[config.mk]
export PLATFORM = ihp-sg13g2
export DESIGN_NAME = addsub16_accum
export DESIGN_NICKNAME = d
export VERILOG_FILES = /design/src/rtl/addsub16_accum.sv
export SDC_FILE = /design/constraint.sdc
export NUM_CORES = 1
export LEC_CHECK = 0
export ABC_AREA = 1
export BUFFER_PORTS_ARGS = -buffer_cell sg13g2_buf_2
export CAP_MARGIN = 20
export CELL_PAD_IN_SITES_DETAIL_PLACEMENT = 1
export CELL_PAD_IN_SITES_GLOBAL_PLACEMENT = 1
export CORE_MARGIN = 35
export CORE_UTILIZATION = 38
export DETAILED_ROUTE_END_ITERATION = 10
export PLACE_DENSITY_LB_ADDON = 0.1
export SLEW_MARGIN = 25
export SYNTH_ARGS = -nofsm -noshare
export SYNTH_HDL_FRONTEND = slang
export SYNTH_SLANG_ARGS = --single-unit
[constraint.sdc]
create_clock -name clk -period 2.7 [get_ports clk]
set_clock_uncertainty 0.15 [all_clocks]
set_input_delay 0.405 -clock clk [delete_from_list [all_inputs] [get_ports clk]]
set_output_delay 0.405 -clock clk [all_outputs]
set_load 0.02 [all_outputs]
[src/rtl/addsub16_accum.sv]
// 16-bit add/sub/load/clear accumulator behind a one-entry valid/ready result register.
// Optional clamp-on-overflow build: define ADDSUB16_SATURATE_EN.

module fa16 #(
    parameter int W = 16
) (
    input  logic [W-1:0] A,
    input  logic [W-1:0] B,
    input  logic         Ci,
    output logic [W-1:0] S,
    output logic         Co
);
    logic [W:0] c_s;

    assign c_s[0] = Ci;

    genvar i;
    generate
        for (i = 0; i < W; i++) begin : g_bit
            assign S[i]     = A[i] ^ B[i] ^ c_s[i];
            assign c_s[i+1] = (A[i] & B[i]) | (c_s[i] & (A[i] ^ B[i]));
        end
    endgenerate

    assign Co = c_s[W];
endmodule

module addsub16_accum #(
    parameter int W = 16
) (
    input  logic         clk,
    input  logic         rst_n,
    input  logic         in_valid,
    output logic         in_ready,
    input  logic [1:0]   op,
    input  logic [W-1:0] B,
    input  logic         Ci,
    output logic         out_valid,
    input  logic         out_ready,
    output logic [W-1:0] S,
    output logic         Co,
    output logic         V,
    output logic         Z,
    output logic         N,
    output logic         V_sticky
);
    typedef enum logic {
        EMPTY = 1'b0,
        FULL  = 1'b1
    } state_t;

    localparam logic [1:0] OP_ADD   = 2'b00;
    localparam logic [1:0] OP_SUB   = 2'b01;
    localparam logic [1:0] OP_LOAD  = 2'b10;
    localparam logic [1:0] OP_CLEAR = 2'b11;

    state_t       state_r;
    logic [W-1:0] acc_r;
    logic         co_r;
    logic         v_r;
    logic         z_r;
    logic         n_r;
    logic         v_sticky_r;

    logic         accept_s;
    logic [W-1:0] b_eff_s;
    logic         cin_s;
    logic [W-1:0] sum_s;
    logic         carry_s;
    logic         ovf_s;
    logic [W-1:0] acc_next_s;
    logic         co_next_s;
    logic         v_next_s;
    logic         v_sticky_next_s;

    assign in_ready = (state_r == EMPTY) || out_ready;
    assign accept_s = in_valid && in_ready;

    // Subtraction reuses the adder as acc + ~B + 1.
    assign b_eff_s = (op == OP_SUB) ? ~B : B;
    assign cin_s   = (op == OP_SUB) ? 1'b1 : ((op == OP_ADD) ? Ci : 1'b0);

    fa16 #(.W(W)) u_fa16 (
        .A  (acc_r),
        .B  (b_eff_s),
        .Ci (cin_s),
        .S  (sum_s),
        .Co (carry_s)
    );

    // Overflow: like-signed adder inputs producing an opposite-signed sum.
    assign ovf_s = (acc_r[W-1] == b_eff_s[W-1]) && (sum_s[W-1] != acc_r[W-1]);

    // Next accumulator value and status flags for the presented operation.
    always_comb begin
        acc_next_s      = acc_r;
        co_next_s       = 1'b0;
        v_next_s        = 1'b0;
        v_sticky_next_s = v_sticky_r;
        case (op)
            OP_ADD, OP_SUB: begin
                acc_next_s      = sum_s;
                co_next_s       = carry_s;
                v_next_s        = ovf_s;
                v_sticky_next_s = v_sticky_r | ovf_s;
`ifdef ADDSUB16_SATURATE_EN
                if (ovf_s) begin
                    acc_next_s = acc_r[W-1] ? {1'b1, {(W-1){1'b0}}} : {1'b0, {(W-1){1'b1}}};
                end else begin
                    acc_next_s = sum_s;
                end
`endif
            end
            OP_LOAD: begin
                acc_next_s = B;
            end
            OP_CLEAR: begin
                acc_next_s      = {W{1'b0}};
                v_sticky_next_s = 1'b0;
            end
            default: begin
                acc_next_s = acc_r;
            end
        endcase
    end

    // Result register and EMPTY/FULL state; holds everything while stalled.
    always_ff @(posedge clk or negedge rst_n) begin
        if (!rst_n) begin
            state_r    <= EMPTY;
            acc_r      <= {W{1'b0}};
            co_r       <= 1'b0;
            v_r        <= 1'b0;
            z_r        <= 1'b1;
            n_r        <= 1'b0;
            v_sticky_r <= 1'b0;
        end else begin
            if (accept_s) begin
                state_r    <= FULL;
                acc_r      <= acc_next_s;
                co_r       <= co_next_s;
                v_r        <= v_next_s;
                z_r        <= (acc_next_s == {W{1'b0}});
                n_r        <= acc_next_s[W-1];
                v_sticky_r <= v_sticky_next_s;
            end else if ((state_r == FULL) && out_ready) begin
                state_r <= EMPTY;
            end else begin
                state_r <= state_r;
            end
        end
    end

    assign out_valid = (state_r == FULL);
    assign S         = acc_r;
    assign Co        = co_r;
    assign V         = v_r;
    assign Z         = z_r;
    assign N         = n_r;
    assign V_sticky  = v_sticky_r;
endmodule
[ihp-sg13g2_excerpts/config.mk]
# Some lines of ihp-sg13g2/config.mk
# The design's config.mk overrides what is set with ?=.
export DONT_USE_CELLS += \
sg13g2_lgcp_1 \
sg13g2_sighold \
sg13g2_slgcp_1 \
sg13g2_dfrbp_2
export MIN_ROUTING_LAYER    ?= Metal2
export MAX_ROUTING_LAYER    ?= Metal5
[ihp-sg13g2_excerpts/tech.lef]
# Some lines of ihp-sg13g2/lef/sg13g2_tech.lef
LAYER Metal1
  TYPE ROUTING ;
  DIRECTION HORIZONTAL ;
  PITCH 0.42 ;
  WIDTH 0.16 ;
END Metal1
LAYER Metal2
  TYPE ROUTING ;
  DIRECTION VERTICAL ;
  PITCH 0.48 ;
  WIDTH 0.20 ;
END Metal2
LAYER Metal3
  TYPE ROUTING ;
  DIRECTION HORIZONTAL ;
  PITCH 0.42 ;
  WIDTH 0.20 ;
END Metal3
LAYER Metal4
  TYPE ROUTING ;
  DIRECTION VERTICAL ;
  PITCH 0.48 ;
  WIDTH 0.20 ;
END Metal4
LAYER Metal5
  TYPE ROUTING ;
  DIRECTION HORIZONTAL ;
  PITCH 0.42 ;
  WIDTH 0.20 ;
END Metal5
# Some lines of ihp-sg13g2/lef/sg13g2_stdcell.lef
SITE CoreSite
  CLASS CORE ;
  SIZE 0.48 BY 3.78 ;
END CoreSite
[ihp-sg13g2_excerpts/setRC.tcl]
# Some lines of ihp-sg13g2/setRC.tcl
# Resistance in kohm and capacitance in pF, per um of wire. Final timing uses extracted values instead.
set_layer_rc -layer Metal2 -resistance 2.53519E-03 -capacitance 1.69121E-04
set_layer_rc -layer Metal3 -resistance 1.54329E-03 -capacitance 1.82832E-04
set_layer_rc -layer Metal4 -resistance 6.31424E-04 -capacitance 1.66454E-04
set_layer_rc -layer Metal5 -resistance 6.84051E-04 -capacitance 8.57431E-05
set_wire_rc -signal -resistance 2.07259E-03 -capacitance 1.73072E-04
set_wire_rc -clock -resistance 2.48603E-03 -capacitance 1.44812E-04
[ihp-sg13g2_excerpts/cells.lib]
/* Excerpt of the cell library that the flow read, with its values unchanged. It holds, for a
   selection of cell families, the type with the most total area after synthesis of run 1. Some
   cells of the worst setup path after synthesis of run 1 are included. Some of that path's arcs
   have their delay table, with only the index points near the path's slews and loads. Where several
   tables fit an arc's edges, the slowest sets its delay; tables that set no delay on this path are
   left out. Everything else is left out. */
/* ihp-sg13g2/lib/sg13g2_stdcell_typ_1p20V_25C.lib */
library (sg13g2_stdcell_typ_1p20V_25C) {
  delay_model : table_lookup;
  capacitive_load_unit (1,pf);
  leakage_power_unit : "1pW";
  time_unit : "1ns";
  voltage_unit : "1V";
  nom_temperature : 25;
  nom_voltage : 1.2;
  operating_conditions (sg13g2_stdcell_typ_1p20V_25C) {
    process : 1;
    temperature : 25;
    voltage : 1.2;
  }
  lu_table_template (TIMING_DELAY_7x7ds1) {
    variable_1 : input_net_transition;
    variable_2 : total_output_net_capacitance;
  }
  cell (sg13g2_dfrbpq_1) {
    area : 48.9888;
    cell_leakage_power : 510.516;
    pin (Q) {
      direction : "output";
      function : "IQ";
    }
    pin (CLK) {
      direction : "input";
      capacitance : 0.00276968;
      rise_capacitance : 0.00296935;
      fall_capacitance : 0.00253673;
    }
    pin (D) {
      direction : "input";
      capacitance : 0.00141962;
      rise_capacitance : 0.00140953;
      fall_capacitance : 0.00142972;
    }
    pin (RESET_B) {
      direction : "input";
      capacitance : 0.00508666;
      rise_capacitance : 0.00509659;
      fall_capacitance : 0.00507838;
    }
    ff (IQ,IQN) {
      clear : "RESET_B'";
      clocked_on : "CLK";
      next_state : "D";
    }
  }
  cell (sg13g2_inv_4) {
    area : 10.8864;
    pin (Y) {
      direction : "output";
      function : "!(A)";
      timing () {
        related_pin : "A";
        timing_sense : negative_unate;
        timing_type : combinational;
        cell_rise (TIMING_DELAY_7x7ds1) {
          index_1 ("0.0186, 0.0966, 0.174");
          index_2 ("0.001, 0.0936");
          values ( \
            "0.01671, 0.0844096", \
            "0.031066, 0.126824", \
            "0.0379709, 0.16034" \
          );
        }
      }
    }
    pin (A) {
      direction : "input";
      capacitance : 0.0112211;
      rise_capacitance : 0.0114223;
      fall_capacitance : 0.0110198;
    }
  }
  cell (sg13g2_nand2_2) {
    area : 10.8864;
    pin (Y) {
      direction : "output";
      function : "!(A*B)";
      timing () {
        related_pin : "A";
        timing_sense : negative_unate;
        timing_type : combinational;
        cell_rise (TIMING_DELAY_7x7ds1) {
          index_1 ("0.0186, 0.0966");
          index_2 ("0.001, 0.0468");
          values ( \
            "0.0204448, 0.0866931", \
            "0.0389719, 0.129352" \
          );
        }
      }
    }
    pin (A) {
      direction : "input";
      capacitance : 0.00559162;
      rise_capacitance : 0.00568422;
      fall_capacitance : 0.00549903;
    }
    pin (B) {
      direction : "input";
      capacitance : 0.00571313;
      rise_capacitance : 0.00595231;
      fall_capacitance : 0.00547395;
    }
  }
  cell (sg13g2_nor2_1) {
    area : 7.2576;
    pin (Y) {
      direction : "output";
      function : "!(A+B)";
      timing () {
        related_pin : "B";
        timing_sense : negative_unate;
        timing_type : combinational;
        cell_rise (TIMING_DELAY_7x7ds1) {
          index_1 ("0.0186, 0.0966");
          index_2 ("0.001, 0.0234, 0.039");
          values ( \
            "0.0354437, 0.167884, 0.257977", \
            "0.0583183, 0.203188, 0.293381" \
          );
        }
      }
    }
    pin (A) {
      direction : "input";
      capacitance : 0.00304068;
      rise_capacitance : 0.00301218;
      fall_capacitance : 0.00306918;
    }
    pin (B) {
      direction : "input";
      capacitance : 0.00291906;
      rise_capacitance : 0.00299277;
      fall_capacitance : 0.00284534;
    }
  }
  cell (sg13g2_o21ai_1) {
    area : 9.072;
    cell_leakage_power : 126.64;
    pin (Y) {
      direction : "output";
      function : "!((A1+A2)*B1)";
    }
    pin (A1) {
      direction : "input";
      capacitance : 0.00337155;
      rise_capacitance : 0.00346418;
      fall_capacitance : 0.00327892;
    }
    pin (A2) {
      direction : "input";
      capacitance : 0.0033406;
      rise_capacitance : 0.00352754;
      fall_capacitance : 0.00315366;
    }
    pin (B1) {
      direction : "input";
      capacitance : 0.00320963;
      rise_capacitance : 0.00329962;
      fall_capacitance : 0.00311964;
    }
  }
  cell (sg13g2_xnor2_1) {
    area : 14.5152;
    cell_leakage_power : 194.767;
    pin (Y) {
      direction : "output";
      function : "!(A^B)";
      timing () {
        related_pin : "B";
        timing_sense : positive_unate;
        timing_type : combinational;
        when : "A";
        cell_fall (TIMING_DELAY_7x7ds1) {
          index_1 ("0.0186, 0.0966, 0.174, 0.3294");
          index_2 ("0.001, 0.0234");
          values ( \
            "0.0719399, 0.16319", \
            "0.103958, 0.197621", \
            "0.124748, 0.219568", \
            "0.154555, 0.252014" \
          );
        }
      }
    }
    pin (A) {
      direction : "input";
      capacitance : 0.00562179;
      rise_capacitance : 0.00565498;
      fall_capacitance : 0.0055886;
    }
    pin (B) {
      direction : "input";
      capacitance : 0.00508831;
      rise_capacitance : 0.00510961;
      fall_capacitance : 0.00506701;
    }
  }
}
[Word-level counts from Yosys, hierarchy flattened]
Cells that the tools add are included.
Cells by class
  add/sub/neg operators: 0
  $mul: 0
  divide/modulo/power cells: 0
  $lt $le $gt $ge: 0
  equal/unequal tests: 5
  shift-type cells: 0
  mux-type cells: 9
  bitwise logic cells: 83
  reductions and logical operators: 10
Operators by type and width (count)
  $pmux 16 s3: 1
  $and 1x1->1: 32
  $xor 1x1->1: 32
  $or 1x1->1: 17
  $logic_not 16->1: 1
  $mux 16: 1
  $not 16->16: 1
  $mux 1: 6
  $eq 2x2->1 const B: 2
  $reduce_bool 2->1: 2
  $logic_and 1x1->1: 3
  $eq 2x1->1 const B: 1
  $logic_not 2->1: 1
  $pmux 1 s2: 1
  $reduce_and 2->1: 1
  $reduce_or 2->1: 1
  $eq 1x1->1: 1
  $logic_or 1x1->1: 1
  $ne 1x1->1: 1
  $not 1->1: 1
Storage, ports and cells
  register bits: 22
  bits in latches: 0
  RAM bits: 0
  memory bits (read-only): 0
  input port bits: 23
  logic and storage cells: 114
  memories: 0

[Depth between registers and ports, before layout]
Gate-level depths: netlist of run 1.
  depth in word-level cells: 38
  depth in mapped cells: 38
  gate-level depth less buffers: 38

[By module]
From an unflattened synthesis of run 1, not the netlist that was laid out.
Second synthesis, totals
  cell total of the unflattened synthesis: 238
  area total of the unflattened synthesis: 3231.4 µm²
Modules (own cells, without submodules)
  addsub16_accum: times used 1, cells each 154, area an instance 2291.5 µm², sequential area each 1028.8 µm²
  fa16: times used 1, cells each 84, area an instance 939.9 µm², sequential area each 0.0 µm²

[Least setup slack after synthesis of run 1]
Ideal clock, no wire load.
  path kind: input port to flip-flop
  start point: input op[1]
  end point: register z_r, in the netlist Z
  arrival: 2380 ps
  setup slack: 52 ps
  stages on the path: 35
  path through: inv_4 > nand2_2 > xnor2_1 > xnor2_1 > o21ai_1 > nand2_1 > nand2_2 > nand2_2 > nand2_2 > nand2_2 > nand2_2 > nand2_2 > nand2_2 > nand2_2 > nand2_2 > nand2_2 > nand2_2 > nand2_2 > nand2_2 > nand2_2 > nand2_2 > nand2_2 > nand2_2 > nand2_2 > nand2_2 > nand2_2 > nand2_2 > nand2_2 > nand2_1 > nand2_2 > nand3_1 > nand2_1 > nor2_1 > nor2b_1 > nor2b_1
Between the ends
  cells in the longest elaborated chain, start to end: 36
  elaborated cells between the ends (all ways): 87
Ends and longest elaborated chain
  start, declared: RTL line 35  | input logic [1:0] op,
  $eq 2x1->1 / $logic_not 2->1 (equally long branches): RTL line 80, 81, 100
  $mux 16 / $mux 1 (equally long branches): RTL line 80, 81
  $xor 1x1->1 / $mux 1 (equally long branches): RTL line 20, 21, 81
  $and 1x1->1: RTL line 21  | assign c_s[i+1] = (A[i] & B[i]) | (c_s[i] & (A[i] ^ B[i]));
  $or 1x1->1: RTL line 21
  $and 1x1->1: RTL line 21
  $or 1x1->1: RTL line 21
  $and 1x1->1: RTL line 21
  (+20 left out)
  $or 1x1->1: RTL line 21
  $and 1x1->1: RTL line 21
  $or 1x1->1: RTL line 21
  $and 1x1->1: RTL line 21
  $or 1x1->1: RTL line 21
  $xor 1x1->1: RTL line 20  | assign S[i] = A[i] ^ B[i] ^ c_s[i];
  $pmux 16 s3 *: RTL line 100  | case (op)
  $logic_not 16->1 *: RTL line 143  | z_r <= (acc_next_s == {W{1'b0}});
  end signal, assigned: RTL line 143
  end, declared: RTL line 61  | logic z_r;
Mark *: on every way between the ends. The rest lies on a longest branch, timed or not.
A chain may end at the register's enable or synchronous reset.

[Final worst setup path of run 1]
  start point: input op[1]
  end point: register acc_r[15], in the netlist S[15]
Between the ends
  cells in the longest elaborated chain, start to end: 35
  elaborated cells between the ends (all ways): 71
Ends and longest elaborated chain
  $eq 2x1->1 / $logic_not 2->1 (equally long branches): RTL line 80, 81, 100
  $mux 16 / $mux 1 (equally long branches): RTL line 80, 81
  $xor 1x1->1 / $mux 1 (equally long branches): RTL line 21, 81
  $and 1x1->1: RTL line 21
  $or 1x1->1: RTL line 21
  $and 1x1->1: RTL line 21
  $or 1x1->1: RTL line 21
  $and 1x1->1: RTL line 21
  (+19 left out)
  $and 1x1->1: RTL line 21
  $or 1x1->1: RTL line 21
  $and 1x1->1: RTL line 21
  $or 1x1->1: RTL line 21
  $and 1x1->1: RTL line 21
  $or 1x1->1: RTL line 21
  $xor 1x1->1: RTL line 20
  $pmux 16 s3 *: RTL line 100
  end signal, assigned: RTL line 131  | acc_r <= {W{1'b0}};
  end signal, assigned: RTL line 140  | acc_r <= acc_next_s;
  end, declared: RTL line 58  | logic [W-1:0] acc_r;
Marks and branches as above.

[The excerpt's cells in the synthesized netlist of run 1]
Cells by type
  dfrbpq_1: count 21, total area 1028.8 µm²
  xnor2_1: count 22, total area 319.3 µm²
  o21ai_1: count 29, total area 263.1 µm²
  nand2_2: count 24, total area 261.3 µm²
  nor2_1: count 11, total area 79.8 µm²
  inv_4: count 1, total area 10.9 µm²
  other types (14): count 122, total area 1152.1 µm²
  total: count 230, total area 3115.3 µm²

[Worst setup path after synthesis of run 1, arc by arc]
Ideal clock, no wire load.
Start of the path
  path kind: input port to flip-flop
  arrival at the input port: 0.4050 ns
Arcs
  inv_4: pins A -> Y, edge in and out fall -> rise, slew at the input 0.0000 ns, output load 0.0144 pF, cell delay 0.0221 ns, arrival at the output 0.4271 ns
  nand2_2: pins A -> Y, edge in and out rise -> fall, slew at the input 0.0191 ns, output load 0.0304 pF, cell delay 0.0927 ns, arrival at the output 0.5198 ns
  xnor2_1: pins B -> Y, edge in and out fall -> fall, slew at the input 0.0994 ns, output load 0.0073 pF, cell delay 0.1310 ns, arrival at the output 0.6508 ns
  xnor2_1: pins B -> Y, edge in and out fall -> fall, slew at the input 0.0642 ns, output load 0.0093 pF, cell delay 0.1251 ns, arrival at the output 0.7758 ns
  o21ai_1: pins A1 -> Y, edge in and out fall -> rise, slew at the input 0.0764 ns, output load 0.0094 pF, cell delay 0.1477 ns, arrival at the output 0.9235 ns
  nand2_1: pins A -> Y, edge in and out rise -> fall, slew at the input 0.1332 ns, output load 0.0055 pF, cell delay 0.0838 ns, arrival at the output 1.0073 ns
  nand2_2: pins A -> Y, edge in and out fall -> rise, slew at the input 0.0631 ns, output load 0.0121 pF, cell delay 0.0505 ns, arrival at the output 1.0578 ns
  nand2_2: pins A -> Y, edge in and out rise -> fall, slew at the input 0.0449 ns, output load 0.0055 pF, cell delay 0.0454 ns, arrival at the output 1.1031 ns
  nand2_2: pins A -> Y, edge in and out fall -> rise, slew at the input 0.0425 ns, output load 0.0121 pF, cell delay 0.0440 ns, arrival at the output 1.1472 ns
  nand2_2: pins A -> Y, edge in and out rise -> fall, slew at the input 0.0449 ns, output load 0.0055 pF, cell delay 0.0454 ns, arrival at the output 1.1926 ns
  nand2_2: pins A -> Y, edge in and out fall -> rise, slew at the input 0.0425 ns, output load 0.0121 pF, cell delay 0.0440 ns, arrival at the output 1.2366 ns
  nand2_2: pins A -> Y, edge in and out rise -> fall, slew at the input 0.0449 ns, output load 0.0055 pF, cell delay 0.0454 ns, arrival at the output 1.2820 ns
  (+11 left out)
  nand2_2: pins A -> Y, edge in and out rise -> fall, slew at the input 0.0383 ns, output load 0.0083 pF, cell delay 0.0500 ns, arrival at the output 1.8204 ns
  nand2_2: pins A -> Y, edge in and out fall -> rise, slew at the input 0.0468 ns, output load 0.0087 pF, cell delay 0.0397 ns, arrival at the output 1.8601 ns
  nand2_2: pins A -> Y, edge in and out rise -> fall, slew at the input 0.0383 ns, output load 0.0083 pF, cell delay 0.0500 ns, arrival at the output 1.9102 ns
  nand2_2: pins A -> Y, edge in and out fall -> rise, slew at the input 0.0468 ns, output load 0.0121 pF, cell delay 0.0454 ns, arrival at the output 1.9555 ns
  nand2_2: pins A -> Y, edge in and out rise -> fall, slew at the input 0.0449 ns, output load 0.0057 pF, cell delay 0.0458 ns, arrival at the output 2.0014 ns
  nand2_1: pins A -> Y, edge in and out fall -> rise, slew at the input 0.0430 ns, output load 0.0057 pF, cell delay 0.0441 ns, arrival at the output 2.0455 ns
  nand2_2: pins A -> Y, edge in and out rise -> fall, slew at the input 0.0442 ns, output load 0.0114 pF, cell delay 0.0590 ns, arrival at the output 2.1044 ns
  nand3_1: pins A -> Y, edge in and out fall -> rise, slew at the input 0.0550 ns, output load 0.0029 pF, cell delay 0.0429 ns, arrival at the output 2.1473 ns
  nand2_1: pins A -> Y, edge in and out rise -> fall, slew at the input 0.0356 ns, output load 0.0057 pF, cell delay 0.0556 ns, arrival at the output 2.2030 ns
  nor2_1: pins B -> Y, edge in and out fall -> rise, slew at the input 0.0472 ns, output load 0.0023 pF, cell delay 0.0518 ns, arrival at the output 2.2547 ns
  nor2b_1: pins B_N -> Y, edge in and out rise -> rise, slew at the input 0.0436 ns, output load 0.0030 pF, cell delay 0.0944 ns, arrival at the output 2.3491 ns
  nor2b_1: pins A -> Y, edge in and out rise -> fall, slew at the input 0.0475 ns, output load 0.0014 pF, cell delay 0.0309 ns, arrival at the output 2.3800 ns
At the end point
  arrival: 2.3800 ns
  data required time: 2.4323 ns
  setup slack: 0.0523 ns

==> results by group, run 1 <==
Timing
  – RSZ-0062 raised after global routing: yes
  – Min Tclk post-route: 2.69 ns
  – Max Slew Vio Count: 0
  – Max-fanout violation count: 0
  – Max-Slew Margin vs Limit: 0.898
  – Final Hold Fails: 0
  – Final period utilization: 0.997
  – Worst Tran Pin Value: approximately 0.26 ns
  – Achievable Freq: 0.371 GHz
  – Final setup fails: 0
  – Slack of the critical path: ~0.0075 ns

Clock tree
  – Cts bufs inserted: 5
  – Clock tree sinks: 21
  – # H-tree levels: 2
  – Worst skew pair latency: 0.20 ns
  – Clk root buf: buf_4
  – Worst-path clk slew: around 0.05 ns
  – CTS tree: built
  – CTS Buffer Depth: 2

Synth
  – Yosys warns: 1
  – #FFs+latches synth: 21
  – Syn Area/Cell: 13.5 sq um
  – Cells after Synth: 230
  – Unique masters post-synth: 20
  – Top cell type's share of synthesized area: 0.330
  – Largest cells by area after synthesis: dfrbpq_1 33%, xnor2_1 10%, o21ai_1 8.4%
  – Seq/Total Area, Yosys: 0.330
  – Most used DFF post-synth: dfrbpq_1
  – Post-Syn Nets: 253
  – Post-synth top cells: 29 x nand2_1, 29 x o21ai_1, 24 x nand2_2
  – Largest area contributor in the netlist: dfrbpq_1
  – Mapped Area: 0.00312 sq mm

Drt
  – Via Count: 1735
  – WL/cell: ~24 microns
  – Final wirelength: 8.32 mm
  – Vias/cell: 5.01
  – Drt pass-1 iters: 4
  – DRC Markers: 0
  – Iter 0 DRT Violations: 69
  – Routed Antenna Nets: 0

Worst setup path
  – Crit path max-delay cell type: o21ai_1
  – Worst path bufs/invs: 3
  – Crit-path max cell delay: 0.15 ns
  – Worst Path Required: 2.62 ns
  – Crit path capture type: flip-flop
  – R2R cell count: 34
  – Most repeated library cell on the critical path: nand2_2
  – R2r setup slk: 0.25 ns
  – CP arrival: ~2.6 ns
  – Crit path depth: 35
  – Worst r2r dst: S[15]
  – CP delay by family, top: simple AND/OR/NAND/NOR gates
  – Setup CP Type: in2reg
  – CP Max Fanout: 5
  – RR Startpoint: S[0]
  – Crit start category: input pin

Global route
  – Antenna violations before repair: 0
  – First-pass GRT wire length: 12.0 mm
  – Total GRT Usage: 0.0410
  – Total gr overflow: 0
  – Vias in the first global route: 1894
  – Largest net degree at the start of global routing: 9

Layout
  – Area grow syn2layout: 34.8%
  – Fin nets: 368
  – N_diodes: 0
  – Fraction of layout cells with a size suffix above 1: 0.266

Die
  – Ports: 46
  – Full die area: 0.0258 sq mm
  – Starting density of the core: 0.397
  – Tap cells: 0
  – Die Ht: about 160 microns
  – Rows: 23
  – Core box area: 0.00785 sq mm
  – Die Width: 161 microns

Outcome
  – Status: finished, final reports clean

Power
  – Pwr Total: 1.67 mW
  – Leakage: 215 nW
  – Max IR drop VDD: 2.38 mV
  – Pwr dens: slightly below 400 mW/mm^2

Min path
  – Hold WC Path Type: reg2reg
  – Hold Path Stages: 2
  – Hold Startpoint: Co
  – Hold EP: Co

Place
  – PortBufs: 45
  – Post-DP HPWL: 6.64 mm
  – Place WS: -0.221 ns
  – Global placement routability congestion: 0.491

Job
  – Max Cap Violations: 0
## cells by family after synthesis
family	after synthesis	share of synthesized area
DFF	21	0.330
buffers and inverters	26	0.0553
AOI/OAI and AO/OA	43	0.128
xor gates and xnor gates	29	0.135
and+or+nand+nor	99	0.281
muxes	12	0.0699
## placed cells by master, fill, tap and decap left out, types with 12 or more instances in the layout
cell type and instances:
buf_1 65, buf_2 45, nand2_2 31, o21ai_1 29
inv_1 23, xnor2_1 22, nand2_1 22, dfrbpq_1 21
nand2b_1 19, mux2_1 12
## worst register-to-register path, delay by kind of cell, from the launching register on
| kind | cells | stage delay, ns |
|---|---|---|
| AO/OA/AOI/OAI | 3 | 0.26 |
| buffers and inverters | 2 | 0.19 |
| flip-flops | 1 | 0.18 |
| AND/OR/NAND/NOR | 29 | 1.55 |
## state kept, by name, indices dropped and copies added, names as in the netlist
signal	flops
V_sticky	1
V	1
out_valid	1
Z	1
Co	1
S	16
## repair_timing
action                     in CTS  in global routing
setup endpoints to repair       1                  8
setup buffers                   0                 18
hold buffers                    0                  0
pin swaps                       0                 10
gates resized for setup         1                 20
## power breakdown
group	internal (mW)	total (mW)	switching [mW]
combinational	0.387	0.856	0.468
sequential	0.582	0.659	0.0773
clock	0.0718	0.154	0.0820
total	1.04	1.67	0.628
## metrics by stage
step	utilization	hold WS [ns]	setup TNS, ns	instance area (sq um)	instances
after floorplan	-	0.185	0	3120	230
after global placement	0.489	0.142	-0.456	3840	320
after detailed placement	0.489	0.146	-1.14	3840	320
after CTS	0.500	0.162	0	3930	328
after global routing	0.535	0.186	-1.20	4200	346
final	0.535	0.157	0	4200	346
## how the worst max path moves through the flow
stage               start  endpoint  slack [ns]
floorplan           op[1]         Z        0.05
global placement    op[1]         Z       -0.11
detailed placement  op[1]         Z       -0.22
CTS                 op[1]         Z        0.01
global route        op[1]         Z       -0.22
finish              op[1]     S[15]       0.007
## routing by layer
metal | up-vias | routed length, microns | global-route usage | share of wire
Metal1 | 991 | - | - | -
Metal2 | 742 | 4660 | 0.0940 | 0.56
Metal3 | 2 | 3640 | 0.0719 | 0.44
Metal4 | 0 | 17 | 0 | 0.0020
Metal5 | - | 0 | 0 | 0
## area by class of cell
class,instances,area (sq um)
Clock buffer,5,72.6
Clock inverter,3,16.3
Fill cell,601,3650
Inverter,21,127
Multi-Input combinational cell,183,1980
Sequential cell,21,1030
Timing Repair Buffer,113,973
(Power assumes the default switching activity.)
==> run 2: changes to the inputs <==
Settings changed: PLACE_DENSITY_LB_ADDON 0.1 to 0.05.
==> run 2 against run 1 <==
  * Clock power about the same
  * Total power down 1.3%
  * Largest power group unchanged
  * Maximum frequency up 1.6%
  * Largest cell class unchanged
  * Via count up 2.5%
  * First-iteration DRC count down 1.4%
  * Die area unchanged
  * Setup slack better by 0.042 ns
  * Sequential cell count unchanged
  * Worst hold slack worse by 0.0011 ns
  * Clock-buffer cell count unchanged
  * Critical endpoint is now Z
==> results by group, run 2 (synthesized netlist as in run 1, its figures left out) <==
Outcome
  – Status: finished, final reports clean

Die
  – Die Ht: 161 microns (unchanged)
  – Die Width: 161 microns (unchanged)
  – Tap cells: 0 (unchanged)
  – Ports: 46 (unchanged)
  – Starting density of the core: 0.397 (unchanged)
  – Core box area: 0.00785 sq mm (unchanged)
  – Full die area: 0.0258 sq mm (unchanged)
  – Rows: 23 (unchanged)

Worst setup path
  – Most repeated library cell on the critical path: nand2_2
  – Worst path bufs/invs: 5 (+2)
  – CP delay by family, top: simple AND/OR/NAND/NOR gates
  – RR Startpoint: S[0]
  – Crit path capture type: flip-flop
  – Crit start category: input pin
  – R2r setup slk: 0.26 ns (about the same)
  – Worst Path Required: 2.64 ns (+0.02 ns)
  – Setup CP Type: in2reg
  – CP Max Fanout: 4 (-1)
  – CP arrival: 2.59 ns (-0.02 ns)
  – Crit path max-delay cell type: nor4_1
  – Worst r2r dst: Z
  – R2R cell count: 27 (-21%)
  – Crit-path max cell delay: 0.18 ns (+0.03 ns)

Layout
  – Commonest non-fill, non-tap cell in the layout: buf_1
  – Most frequent cells in the layout: 64 x buf_1, 46 x buf_2, 30 x nand2_2
  – Fin nets: 367 (-0.27%)
  – Fraction of layout cells with a size suffix above 1: 0.255 (-0.0108)
  – N_diodes: 0 (unchanged)
  – Final core occ: 0.529 (-0.00671)
  – Area grow syn2layout: 33.1%
  – Max reg flops: 16 (unchanged)
  – Post-route cell area: 0.00415 sq mm (-1.3%)

Power
  – Max IR drop VDD: 3.61 mV (+51%)
  – Pwr dens: 397 mW/mm^2 (about the same)
  – Leakage: 214 nW (-0.79%)

Min path
  – Hold Path Stages: 2 (unchanged)
  – Hold WC Path Type: reg2reg
  – Hold Startpoint: V_sticky
  – Hold EP: V_sticky

Job
  – Max Cap Violations: 0 (unchanged)

Timing
  – Max-fanout violation count: 0 (unchanged)
  – Achievable Freq: 0.377 GHz (+1.6%)
  – Final Hold Fails: 0 (unchanged)
  – Min Tclk post-route: 2.65 ns (-0.0424 ns)
  – RSZ-0062 raised after global routing: yes
  – Final setup fails: 0 (unchanged)
  – Max Slew Vio Count: 0 (unchanged)
  – Final period utilization: 0.982 (-0.0157)
  – Max-Slew Margin vs Limit: 0.894 (-0.00357)
  – Worst Tran Pin Value: 0.266 ns (+0.00894 ns)

Clock tree
  – Worst skew pair latency: 0.19 ns (about the same)
  – Cts bufs inserted: 5 (unchanged)
  – Worst-path clk slew: 0.05 ns (about the same)
  – Clock tree sinks: 21 (unchanged)
  – CTS Buffer Depth: 2 (unchanged)
  – # H-tree levels: 2 (unchanged)
  – CTS tree: built
  – Clk root buf: buf_4

Place
  – Post-DP HPWL: 6.70 mm (+0.83%)
  – Global placement routability congestion: 0.512 (+4.2%)
  – PortBufs: 45 (unchanged)
  – Dpl cell area: 0.00388 sq mm (+1.2%)

Drt
  – Routed Antenna Nets: 0 (unchanged)
  – Iter 0 DRT Violations: 68 (-1.4%)
  – Vias/cell: 5.15 (+2.8%)
  – Drt pass-1 iters: 4 (unchanged)
  – Via Count: 1778 (+2.5%)
  – DRC Markers: 0 (unchanged)
  – WL/cell: 23.8 microns (-0.87%)
  – Final wirelength: 8.23 mm (-1.2%)

Global route
  – Total GRT Usage: 0.0407 (-0.000263)
  – Antenna violations before repair: 0 (unchanged)
  – Total gr overflow: 0 (unchanged)
  – Largest net degree at the start of global routing: 9 (unchanged)
  – Vias in the first global route: 1841 (-2.8%)
  – First-pass GRT wire length: 12.1 mm (+0.97%)
## run 2: how the worst max path moves through the flow
stage / to / slack [ns] / depth (start not counted) / from
5_1_grt: Z / -0.17 / 35 / op[1]
4_1_cts: V / 0.04 / 38 / op[1]
6_report: Z / 0.05 / 30 / op[1]
3_3_place_gp: Z / -0.08 / 38 / op[1]
2_1_floorplan: Z / 0.05 / 35 / op[1]
3_5_place_dp: V / -0.15 / 38 / op[1]
## run 2: cell type report
cell class              count  area, sq um
fillers                   617         3700
multi-input cells         183         1960
flip-flops and latches     21         1030
repair buffers            112          942
inverters                  21          127
clock buffers               5         72.6
clock inverters             3         16.3
## run 2: worst min-delay path: stages (launching register included)
cell      delay, ns
dfrbpq_1       0.19
o21ai_1        0.04
nand2_1        0.04
## run 2: power by group
group	internal, mW	switching (mW)
Combinational	0.384	0.453
Sequential	0.582	0.0760
Clock	0.0718	0.0804
Total	1.04	0.610
## run 2: routing by layer
layer / GRT usage / wire length (microns) / vias up
Metal5: 0 / 0 / -
Metal4: 0 / 12 / 0
Metal3: 0.0702 / 3670 / 8
Metal2: 0.0950 / 4550 / 780
Metal1: - / - / 990
## run 2: stage by stage
step	std cells	power (mW)	setup slack (ns)	hold slack [ns]	setup TNS [ns]
2_1_floorplan	230	1.14	0.0523	0.185	0
3_3_place_gp	326	1.44	-0.0769	0.139	-0.325
3_5_place_dp	326	1.46	-0.148	0.143	-0.802
4_1_cts	334	1.62	0.0446	0.157	0
5_1_grt	345	1.78	-0.167	0.178	-0.858
6_report	345	1.65	0.0498	0.156	0
## run 2: repair_timing
item                       CTS  global route
setup buffers                0            11
hold buffers                 0             0
gates resized for setup      0            14
setup endpoints to repair    0             7
==> run 3: changes to the inputs <==
Settings changed: PLACE_DENSITY set to 0.83, PLACE_DENSITY_LB_ADDON 0.05 to unset.
==> run 3 against run 2 <==
  * Critical path depth up 1
  * Worst hold slack is essentially flat
  * Sequential share of layout area grew 0.087 points
  * First-iteration DRC count increased by 25%
  * Die area unchanged
  * Register-to-register slack about the same
  * Combinational power about the same
  * Cell area shrank 0.35%
  * Setup slack got worse by 0.010 ns
  * Clock-buffer cell count is the same
  * Critical endpoint unchanged
  * Largest power group unchanged
==> results by group, run 3 (synthesized netlist as in run 1, its figures left out) <==
Drt
  – Metal4 wire length: 73 microns (+510%)
  – Drt pass-1 iters: 4 (unchanged)
  – WL/cell: 25.6 microns (+7.4%)
  – DRT Metal2 WL: 5.20 mm (+14%)
  – Vias/cell: 5.31 (+2.9%)
  – Routed Antenna Nets: 0 (unchanged)
  – Iter 0 DRT Violations: 85 (+25%)
  – Final wirelength: 8.81 mm (+7.1%)
  – Routed wl Metal3: 3.54 mm (-3.6%)
  – DRC Markers: 0 (unchanged)
  – Via Count: 1825 (+2.6%)

Global route
  – Largest net degree at the start of global routing: 9 (unchanged)
  – Antenna violations before repair: 0 (unchanged)
  – Vias in the first global route: 1954 (+6.1%)
  – Total gr overflow: 0 (unchanged)
  – Total GRT Usage: 0.0441 (+0.00342)
  – First-pass GRT wire length: 13.1 mm (+8.6%)

Worst setup path
  – CP arrival: 2.59 ns (about the same)
  – Setup CP Type: in2reg
  – R2r setup slk: 0.27 ns (about the same)
  – Crit start category: input pin
  – R2R cell count: 29 (+7.4%)
  – Crit path capture type: flip-flop
  – Worst r2r dst: Z
  – RR Startpoint: S[0]
  – Crit path max-delay cell type: buf_2
  – Crit-path max cell delay: 0.14 ns (-0.04 ns)
  – Worst Path Required: 2.63 ns (about the same)
  – CP startpoint: op[1]
  – Most repeated library cell on the critical path: nand2_2
  – CP Max Fanout: 6 (+2)

Timing
  – Final period utilization: 0.985 (+0.00384)
  – Achievable Freq: 0.376 GHz (-0.39%)
  – Worst Tran Pin Value: 0.255 ns (-0.0109 ns)
  – Min Tclk post-route: 2.66 ns (+0.0104 ns)
  – Max Slew Vio Count: 0 (unchanged)
  – Slack of the critical path: 0.0394 ns (-0.0104 ns)
  – Max-fanout violation count: 0 (unchanged)
  – Max-Slew Margin vs Limit: 0.898 (+0.00434)
  – Final Hold Fails: 0 (unchanged)
  – Final setup fails: 0 (unchanged)
  – RSZ-0062 raised after global routing: yes

Die
  – Rows: 23 (unchanged)
  – Die Ht: 161 microns (unchanged)
  – Tap cells: 0 (unchanged)
  – Starting density of the core: 0.397 (unchanged)
  – Die Width: 161 microns (unchanged)
  – Full die area: 0.0258 sq mm (unchanged)
  – Core box area: 0.00785 sq mm (unchanged)
  – Ports: 46 (unchanged)

Place
  – Place WS: -0.193 ns (-0.0443 ns)
  – Global placement routability congestion: 0.500 (-2.4%)
  – PortBufs: 45 (unchanged)
  – Dpl cell area: 0.00386 sq mm (-0.65%)
  – Post-Place Cells: 323 (-0.92%)
  – Post-DP HPWL: 7.10 mm (+5.9%)

Power
  – Leakage: 216 nW (+1.1%)
  – Pwr dens: 399 mW/mm^2 (+0.42%)
  – Pwr Total: 1.65 mW (about the same)
  – Max IR drop VDD: 3.25 mV (-10%)

Layout
  – FF/Latch Area: 0.00103 sq mm (unchanged)
  – Footprint of the multi-input gates: 0.00195 sq mm (-0.65%)
  – Post-route cell area: 0.00413 sq mm (-0.35%)
  – Final cell count without fillers: 344 (-0.29%)
  – Area grow syn2layout: 32.7%
  – Fin nets: 366 (-0.27%)
  – Fraction of layout cells with a size suffix above 1: 0.247 (-0.00798)
  – FILL cells: 601 (-2.6%)
  – Most frequent cells in the layout: 65 x buf_1, 44 x buf_2, 30 x nand2_2
  – Max reg flops: 16 (unchanged)
  – Commonest non-fill, non-tap cell in the layout: buf_1
  – N_diodes: 0 (unchanged)

Clock tree
  – CTS Buffer Depth: 2 (unchanged)
  – # H-tree levels: 2 (unchanged)
  – Cts bufs inserted: 5 (unchanged)
  – Worst skew pair latency: 0.19 ns (about the same)
  – Clock tree sinks: 21 (unchanged)
  – CTS tree: built
  – Clk root buf: buf_4
  – Worst-path clk slew: 0.05 ns (about the same)
  – Hold buffers post-CTS: 0 (unchanged)

Min path
  – Hold EP: V_sticky
  – Hold WC Path Type: reg2reg
  – Hold Path Stages: 2 (unchanged)
  – Hold Startpoint: V_sticky

Outcome
  – Status: finished, final reports clean

Job
  – Max Cap Violations: 0 (unchanged)
==> run 3: stage by stage <==
step	setup TNS [ns]	hold slack (ns)	utilization
finish	0	0.156	0.527
global route	-0.875	0.170	0.527
CTS	0	0.159	0.504
detailed placement	-0.980	0.144	0.492
global placement	-0.182	0.135	0.492
floorplan	0	0.185	-
==> run 3: report_power, final <==
part	internal, mW	switching (mW)
sequential	0.582	0.0778
combinational	0.374	0.465
clock	0.0717	0.0777
==> run 3: worst max path at each step <==
stage / end / slack, ns
final: Z / 0.04
after global routing: V / -0.17
after CTS: Z / 0.02
after floorplan: Z / 0.05
after detailed placement: Z / -0.19
after global placement: Z / -0.07
==> run 3: per-layer routing <==
layer | GRT usage | up-vias | part of all wire
Metal1 | - | 987 | -
Metal2 | 0.113 | 820 | 0.59
Metal3 | 0.0679 | 18 | 0.40
Metal4 | 0 | 0 | 0.0083
Metal5 | 0 | - | 0
==> run 3: critical path: cells and delay by family <==
family / cells / cell delay, ns
AND/OR/NAND/NOR: 24 / 1.54
AO/OA/AOI/OAI: 1 / 0.10
XOR/XNOR: 2 / 0.27
buffers and inverters: 4 / 0.30
==> run 3: final cells by class <==
class,instances,area share
multi-input combinational,183,0.471
sequential,21,0.249
timing repair buffer,111,0.227
inverter,21,0.0307
clock buffer,5,0.0176
clock inverter,3,0.00395
==> run 3: timing repair <==
action	CTS	global route
gates resized for setup	1	13
pin swaps	0	8
hold endpoints to repair	0	0
setup buffers	0	13
endpoints found under the setup margin	1	7
